==> config.mk <==
export PLATFORM = ihp-sg13g2
export DESIGN_NAME = fetch_ctrl_seq
export DESIGN_NICKNAME = d
export VERILOG_FILES = /design/src/rtl/fetch_ctrl_seq.sv
export SDC_FILE = /design/constraint.sdc
export NUM_CORES = 1
export LEC_CHECK = 0
export BUFFER_PORTS_ARGS = -buffer_cell sg13g2_buf_2
export CORE_UTILIZATION = 55
export DETAILED_ROUTE_END_ITERATION = 16
export PLACE_DENSITY = 0.95
export REMOVE_ABC_BUFFERS = 1
export SETUP_SLACK_MARGIN = 0.15
export SYNTH_ARGS = -nofsm -noshare
export SYNTH_HDL_FRONTEND = slang
export SYNTH_SLANG_ARGS = --single-unit
export TNS_END_PERCENT = 30
==> constraint.sdc <==
create_clock -name clock -period 2.4 [get_ports clock]
set_input_delay 0 -clock clock [delete_from_list [all_inputs] [get_ports clock]]
set_output_delay 0 -clock clock [all_outputs]
set_load 0.01 [all_outputs]
==> src/rtl/fetch_ctrl_seq.sv <==
// Instruction fetch and control sequencer: owns the PC, fetches over a req/valid
// handshake, and decodes OP/OP-IMM words into datapath control with a one-cycle wEn.
module fetch_ctrl_seq #(
   parameter int                    ADDR_WIDTH = 16,
   parameter logic [ADDR_WIDTH-1:0] RESET_PC   = '0
) (
   input  logic                  clock,
   input  logic                  reset,
   output logic                  imem_req,
   output logic [ADDR_WIDTH-1:0] imem_addr,
   input  logic [31:0]           imem_rdata,
   input  logic                  imem_valid,
   input  logic                  stall,
   output logic [31:0]           instruction,
   output logic [5:0]            ALU_Control,
   output logic                  op_B_sel,
   output logic                  wEn,
   output logic [ADDR_WIDTH-1:0] pc,
   output logic                  illegal,
   output logic                  halted,
   output logic [31:0]           retired
);

   localparam logic [ADDR_WIDTH-1:0] PC_STEP = ADDR_WIDTH'(4);

   typedef enum logic [1:0] {
      IDLE  = 2'd0,
      FETCH = 2'd1,
      EXEC  = 2'd2,
      HALT  = 2'd3
   } state_t;

   state_t      state_r;
   logic        legal_s;
   logic        wen_s;
   logic        opb_s;
   logic [5:0]  alu_s;
   logic        capture_s;
   logic [2:0]  funct3_s;
   logic [6:0]  funct7_s;

   assign funct3_s  = imem_rdata[14:12];
   assign funct7_s  = imem_rdata[31:25];
   assign capture_s = imem_req & imem_valid;
   assign imem_addr = pc;

   // Decode the word on the read bus so it can be latched on the capture edge
   always_comb begin
      legal_s = 1'b0;
      opb_s   = 1'b0;
      alu_s   = 6'd0;
      case (imem_rdata[6:0])
         7'b0010011: begin
            legal_s = 1'b1;
            opb_s   = 1'b1;
            alu_s   = {2'b00, (funct3_s == 3'b101) & imem_rdata[30], funct3_s};
         end
         7'b0110011: begin
            opb_s = 1'b0;
            alu_s = {2'b00, imem_rdata[30], funct3_s};
            if (funct7_s == 7'b0000000) begin
               legal_s = 1'b1;
            end else if (funct7_s == 7'b0100000) begin
               legal_s = (funct3_s == 3'b000) | (funct3_s == 3'b101);
            end else begin
               legal_s = 1'b0;
            end
         end
         default: begin
            legal_s = 1'b0;
         end
      endcase
      wen_s = legal_s & (imem_rdata[11:7] != 5'd0);
   end

   // Sequencer FSM; every output is a register updated here
   always_ff @(posedge clock or negedge reset) begin
      if (!reset) begin
         state_r     <= IDLE;
         pc          <= RESET_PC;
         imem_req    <= 1'b0;
         instruction <= 32'd0;
         ALU_Control <= 6'd0;
         op_B_sel    <= 1'b0;
         wEn         <= 1'b0;
         illegal     <= 1'b0;
         halted      <= 1'b0;
         retired     <= 32'd0;
      end else begin
         case (state_r)
            IDLE: begin
               state_r  <= FETCH;
               imem_req <= ~stall;
            end
            FETCH: begin
               if (capture_s) begin
                  instruction <= imem_rdata;
                  imem_req    <= 1'b0;
                  // An all-zero word parks the sequencer without touching the decode outputs
                  if (imem_rdata == 32'd0) begin
                     state_r <= HALT;
                     halted  <= 1'b1;
                  end else begin
                     state_r     <= EXEC;
                     ALU_Control <= alu_s;
                     op_B_sel    <= opb_s;
                     wEn         <= wen_s;
                     illegal     <= illegal | ~legal_s;
                  end
               end else begin
                  imem_req <= ~stall;
               end
            end
            EXEC: begin
               state_r  <= FETCH;
               wEn      <= 1'b0;
               pc       <= pc + PC_STEP;
               imem_req <= ~stall;
               if (wEn) begin
                  retired <= retired + 32'd1;
               end else begin
                  retired <= retired;
               end
            end
            HALT: begin
               imem_req <= 1'b0;
               wEn      <= 1'b0;
               halted   <= 1'b1;
            end
            default: begin
               state_r  <= IDLE;
               imem_req <= 1'b0;
               wEn      <= 1'b0;
            end
         endcase
      end
   end

endmodule

==> results of run 1 <==
==> synth_stat cells <==
cell / count
a21o_1: 1
a21oi_1: 2
and2_1: 6
and3_1: 4
and4_1: 4
buf_1: 24
buf_2: 1
dfrbpq_1: 89
inv_1: 8
mux2_1: 35
nand2_1: 22
nand2b_1: 5
nand3_1: 18
nand4_1: 11
nor2_1: 10
nor2b_1: 3
nor2b_2: 1
nor3_1: 4
nor4_1: 7
nor4_2: 3
o21ai_1: 6
or2_1: 1
tielo: 1
xnor2_1: 39
xor2_1: 8
==> power breakdown <==
part,internal [mW],switching (mW)
Clock,0.512,0.370
Combinational,0.360,0.274
Sequential,2.43,0.137
==> tightest hold or removal path, cell delays in order <==
cell	delay, ns
dlygate4sd3_1	0.35
buf_2	0.07
mux2_1	0.09
==> metrics by stage <==
| stage | utilization | area, µm² | std cells | setup slack [ns] | hold slack (ns) |
|---|---|---|---|---|---|
| finish | 0.7490 | 9183 | 507 | 0.7295 | 0.2248 |
| detailed placement | 0.6660 | 8165 | 447 | 0.8286 | 0.1194 |
| global route | 0.7490 | 9183 | 507 | 0.6059 | 0.2084 |
| floorplan | - | 6800 | 293 | 0.1180 | 0.05585 |
| global placement | 0.6660 | 8165 | 447 | 0.9196 | 0.1165 |
| CTS | 0.7490 | 9183 | 507 | 0.7544 | 0.2123 |
==> cells in the final DEF, fill, tap and decap left out, types with 2 or more instances in the layout <==
cell           Yosys  final
nand2b_1           5      5
buf_8              0     16
buf_1             24     18
nor4_1             7      7
and2_1             6      6
nor3_1             4      4
nor2b_1            3      3
dfrbpq_1          89     89
dlygate4sd3_1      0     36
mux2_1            35     35
nand2_1           22     22
inv_1              8     15
xnor2_1           39     39
buf_2              1    136
a21oi_1            2      2
xor2_1             8      8
nor2_1            10     10
and3_1             4      4
and4_1             4      4
nor4_2             3      3
o21ai_1            6      6
nand3_1           18     18
tielo              1      6
nand4_1           11     11
==> per-layer routing <==
layer,vias up,global-route usage,part of all wire
Metal2,1366,0.2511,0.52
Metal1,1500,-,-
Metal5,-,0,0
Metal3,82,0.1529,0.45
Metal4,0,0.007666,0.032
==> cell type report <==
type	instances	area (µm²)	area share
tie	6	43.55	0.004742
clock inverter	7	38.10	0.004149
clock buffer	17	391.9	0.04268
multi-input combinational	190	2353	0.2563
inverter	8	43.55	0.004742
sequential	89	4360	0.4748
timing repair buffer	190	1952	0.2126
==> registers in the layout (all words and copies together), names as in the netlist <==
name	flops
ALU_Control	4
halted	1
state_r	2
imem_addr	14
wEn	1
retired	32
op_B_sel	1
instruction	32
imem_req	1
illegal	1
==> path summary, 6_finish.rpt <==
| check | end | from | slack, ns | cells after the start |
|---|---|---|---|---|
| max in group asynchronous | imem_addr[11] | reset | 1.33 | 5 |
| max | retired[17] | state_r[1] | 0.73 | 5 |
| min reg2reg | retired[31] | retired[31] | 0.28 | 1 |
| max reg2reg | retired[17] | state_r[1] | 0.73 | 5 |
| min in group asynchronous | ALU_Control[1] | reset | 0.30 | 2 |
| min | instruction[9] | imem_rdata[9] | 0.22 | 3 |
==> logic make-up after synthesis <==
family,after synthesis,synth area share
compound gates,9,0.01227
xor+xnor,47,0.09820
buf+inv,33,0.03265
flops,89,0.6276
mux,35,0.09141
other cells,1,0.001045
simple gates,99,0.1369
==> flow_metrics.tcl, run 1 <==
set metrics [dict create \
    max_stage_delay_ns 0.41 \
    fin_crit_sh 0.6960 \
    htreeDepth 4 \
    drive_above_1_share 0.3097 \
    gp_congestion 0.5627 \
    die_h_um 147.4 \
    cp_slowest_cell "nor4_2" \
    antenna_left 0 \
    drv_fanout 1 \
    finalNetCount 538 \
    cp_max_fo 8 \
    die_area_um2 21720 \
    ys_types 25 \
    grt_pass1_vias 3153 \
    cts_buffer_depth 2 \
    antenna_found_initial 0 \
    n_antenna_cell 0 \
    post_drt_wl_per_cell_um 30.60 \
    wl_metal2_um 7996 \
    core_region_area_um2 12260 \
    cts_setup_buffers 0 \
    syn_area_per_cell_um2 22.20 \
    nFillCells 483 \
    path_clk_slew_ns 0.04 \
    status "finished, violations left" \
    power.total_mw 4.085 \
    drc 0 \
    relSlewSlack 0.8489 \
    cts_hold_buf 36 \
    vias 2948 \
    syn_to_final_growth_pct 32.18 \
    setup_viol 0 \
    cap_violations 0 \
    finalSetupTns_ns 0 \
    cp_top_family "simple AND/OR/NAND/NOR gates" \
    crit_buf_inv 0 \
    yosysWarningCount 1 \
    clock_latency_ns 0.34 \
    post_cts_resized 0 \
    crit_path_cell_trace "nor2b_2 -> nand3_1 -> nor4_2 -> nand4_1 -> xnor2_1" \
    arrival_ns 1.86 \
    cts_inserted_buffers 17 \
    hpwl_um 10870 \
    die_w_um 147.4 \
    placement.io_buffers 136 \
    syn_inst 313 \
    ys_ff_latch 89 \
    hold_path.class "primary input to flip-flop" \
    drt-initial-drc-count 209 \
    power_leakage_nw 271.4 \
    initial_core_util 0.5667 \
    power_density_nw_per_um2 444.9 \
    num_io_pins 143 \
    grt_pass1_wl_um 23570 \
    skew_ns 0.004503 \
    gr-total-overflow 0 \
    path_class "flip-flop to flip-flop" \
    period_minus_slack_ns 1.670 \
    end_kind "flip-flop" \
    grt_use_total 0.09977 \
    syn_area_um2 6947 \
    rsz0062_at_grt "no" \
    worst_slew_pin_slew_ns 0.3790 \
    slew_viol_final 0 \
    start_kind "flip-flop" \
    timing.fmax_mhz 598.6 \
    grt_max_degree 17 \
    violations "fanout limit" \
    timing_hold_violations_final 0 \
    timing.critical_path.required_ns 2.59 \
    synthTopCellsByArea "dfrbpq_1 63%, mux2_1 9.1%, xnor2_1 8.1%" \
    nWellTaps 0 \
    cts_tree "done" \
    wl_um 15510 \
    synth_top_area_share 0.6276 \
    ir_worst_vdd_v 0.008806 \
    synth_area_leader_cell "dfrbpq_1" \
    clock_sinks 89 \
    wl_metal4_um 504 \
    yosysSeqAreaShare 0.6276 \
    wl_metal3_um 7012 \
    drt_first_pass_iters 4 \
    fp-row-count 29 \
    drt-vias-per-instance 5.815 \
    cts.root.buffer_cell "buf_4" \
]
(Power assumes the default switching activity.)
==> run 2: changes to the inputs <==
--- a/config.mk
+++ b/config.mk
@@ -5,10 +5,11 @@
 export SDC_FILE = /design/constraint.sdc
 export NUM_CORES = 1
 export LEC_CHECK = 0
+export ABC_AREA = 1
 export BUFFER_PORTS_ARGS = -buffer_cell sg13g2_buf_2
-export CORE_UTILIZATION = 55
+export CORE_UTILIZATION = 51
 export DETAILED_ROUTE_END_ITERATION = 16
-export PLACE_DENSITY = 0.95
+export PLACE_DENSITY = 0.92
 export REMOVE_ABC_BUFFERS = 1
 export SETUP_SLACK_MARGIN = 0.15
 export SYNTH_ARGS = -nofsm -noshare
==> constraint.sdc (replaced) <==
create_clock -name clock -period 1.6 [get_ports clock]
set_input_delay 0 -clock clock [delete_from_list [all_inputs] [get_ports clock]]
set_output_delay 0 -clock clock [all_outputs]
set_load 0.01 [all_outputs]
==> flow_metrics.tcl, run 2 <==
set metrics [dict create \
    status "finished, violations left" \
    violations "fanout limit" \
    syn_area_per_cell_um2 19.49 \
    die_w_um 152.4 \
    cp_common_cell "nand2_2" \
    n_antenna_cell 0 \
    yosys-top-cells-count "89 x dfrbpq_1, 35 x inv_1, 27 x nor2_1, 25 x buf_1" \
    rsz0062_at_grt "yes" \
    slew_viol_final 0 \
    switching_power_uw 619.8 \
    synth_comb_area_leader "simple AND/OR/NAND/NOR gates" \
    drt-initial-drc-count 200 \
    die_h_um 152.4 \
    start_kind "flip-flop" \
    synthTopCellsByArea "dfrbpq_1 62%, mux2_1 6.2%, xnor2_1 3.9%" \
    clock_latency_ns 0.34 \
    wl_um 16210 \
    die_area_um2 23240 \
    drv_fanout 1 \
    wl_metal3_um 6386 \
    cts_tree "done" \
    hold_path.class "primary input to flip-flop" \
    nWellTaps 0 \
    hpwl_um 11910 \
    p_clk_frac 0.296 \
    wl_metal4_um 554 \
    num_io_pins 143 \
    nFillCells 558 \
    p_sw_frac 0.1394 \
    yosysSeqAreaShare 0.6198 \
    drt_first_pass_iters 4 \
    drc 0 \
    end_kind "flip-flop" \
    finalNetCount 612 \
    fin_crit_sh 0.8520 \
    grt_pass1_vias 3351 \
    path_class "flip-flop to flip-flop" \
    drive_above_1_share 0.3167 \
    power_density_nw_per_um2 467.6 \
    seqCellArea_um2 4371 \
    post_drt_wl_per_cell_um 27.91 \
    clock_sinks 89 \
    grt_max_degree 17 \
    synth_xor_xnor_area_share 0.06397 \
    cts_inserted_buffers 17 \
    period_minus_slack_ns 1.363 \
    yosysMostFrequentCell "dfrbpq_1" \
    gp_congestion 0.5672 \
    yosysWarningCount 1 \
    skew_ns 0.004861 \
    arrival_ns 1.58 \
    crit_buf_inv 2 \
    synth_compound_area_frac 0.04384 \
    cp_top_family "simple AND/OR/NAND/NOR gates" \
    timing_hold_violations_final 0 \
    grt_pass1_wl_um 24390 \
    multi_input_area_um2 2306 \
    cp_max_fo 4 \
    antenna_left 0 \
    wl_metal2_um 9228 \
    max_stage_delay_ns 0.19 \
    relSlewSlack 0.8852 \
    timing.critical_path.required_ns 1.82 \
    muxShareOfSynthArea 0.06190 \
    cp_slowest_cell "dfrbpq_1" \
    grt_use_total 0.09365 \
    placement.io_buffers 136 \
    vias 3276 \
    synth-main-ff-cell "dfrbpq_1" \
    path_clk_slew_ns 0.04 \
    layout_commonest_cell "buf_2" \
    power_frac_seq 0.671 \
    power.total_mw 4.448 \
    initial_core_util 0.5296 \
    cts_buffer_depth 2 \
    cap_violations 0 \
    syn_area_um2 7034 \
    power_leakage_nw 313.7 \
    finalSetupTns_ns 0 \
    syn_to_final_growth_pct 35.21 \
    ir_worst_vdd_v 0.005255 \
    synth_area_leader_cell "dfrbpq_1" \
    power.share.combinational 0.033 \
    cts.root.buffer_cell "buf_4" \
    synth_simple_gate_area_frac 0.1524 \
    p_int_mw 3.828 \
    layout_common_cells "136 x buf_2, 83 x dfrbpq_1, 44 x buf_1, 42 x inv_1, 36 x dlygate4sd3_1" \
    drt-vias-per-instance 5.639 \
    ys_ff_latch 89 \
    timing.fmax_mhz 733.6 \
    core_region_area_um2 13280 \
    fp-row-count 30 \
    setup_viol 0 \
    worst_slew_pin_slew_ns 0.2878 \
    gr-total-overflow 0 \
    crit_path_cell_trace "inv_4 -> nand2_2 -> inv_4 -> nand2_2 -> nor2_2 -> and2_2 -> nand2_2 -> nor2b_2 -> nand3_1 -> nor2b_2 -> nand2_2 -> xnor2_1" \
    ys_types 30 \
    synth_top_area_share 0.6198 \
    htreeDepth 4 \
    syn_inst 361 \
    antenna_found_initial 0 \
]
==> run 2: cell families after synthesis <==
group           Yosys count
xor+xnor                 31
flops                    89
mux                      24
simple gates            120
buf+inv                  63
compound gates           33
other cells               1
==> run 2: worst min-delay path, stage by stage <==
cell	delay [ns]
dlygate4sd3_1	0.37
buf_2	0.08
nor2_1	0.03
==> run 2: worst paths after layout <==
check | startpoint | to | slack [ns] | cells past startpoint
setup / recovery | state_r[0] | retired[27] | 0.24 | 12
min in group asynchronous | reset | retired[28] | 0.29 | 2
hold reg to reg | halted | halted | 0.29 | 1
setup reg to reg | state_r[0] | retired[27] | 0.24 | 12
hold / removal | stall | imem_req | 0.18 | 3
max in group asynchronous | reset | instruction[13] | 0.73 | 4
==> run 2: metal layers <==
| layer | GRT usage | part of all wire | vias to the layer above |
|---|---|---|---|
| Metal1 | - | - | 1657 |
| Metal2 | 0.2584 | 0.57 | 1515 |
| Metal3 | 0.1279 | 0.39 | 101 |
| Metal4 | 0.005495 | 0.034 | 3 |
| Metal5 | 0 | 0.0027 | - |
==> run 2: cell type report <==
class / count / share of cell area
Sequential cell: 89 / 0.4596
Multi-Input combinational cell: 208 / 0.2425
Timing Repair Buffer: 216 / 0.2251
Clock buffer: 17 / 0.04121
Inverter: 38 / 0.02308
Tie cell: 6 / 0.004578
Clock inverter: 7 / 0.004006
==> run 2: metrics by stage <==
step | utilization | cell area [µm²] | hold WS [ns] | setup WS, ns | cells
floorplan | - | 6889 | 0.05585 | -0.6074 | 341
global placement | 0.6264 | 8319 | 0.1213 | 0.2529 | 504
detailed placement | 0.6264 | 8319 | 0.1267 | 0.1118 | 504
CTS | 0.7036 | 9344 | 0.1572 | 0.1435 | 564
global route | 0.7161 | 9511 | 0.1628 | 0.06310 | 581
finish | 0.7161 | 9511 | 0.1834 | 0.2368 | 581
==> run 2: timing repair <==
item,CTS,global route
setup buffers,0,17
setup endpoints to repair,5,11
hold endpoints to repair,41,0
resized for setup,1,13
hold buffers,36,0
pin swaps,0,8
==> run 2: power groups by stage <==
stage          clock network, mW  logic, mW  registers [mW]
5_1_grt                     1.44      0.157            2.98
2_1_floorplan                  0     0.0130            3.02
3_3_place_gp                   0     0.0838            3.01
4_1_cts                     1.34      0.141            2.98
6_report                    1.32      0.146            2.98
3_5_place_dp                   0     0.0878            3.01
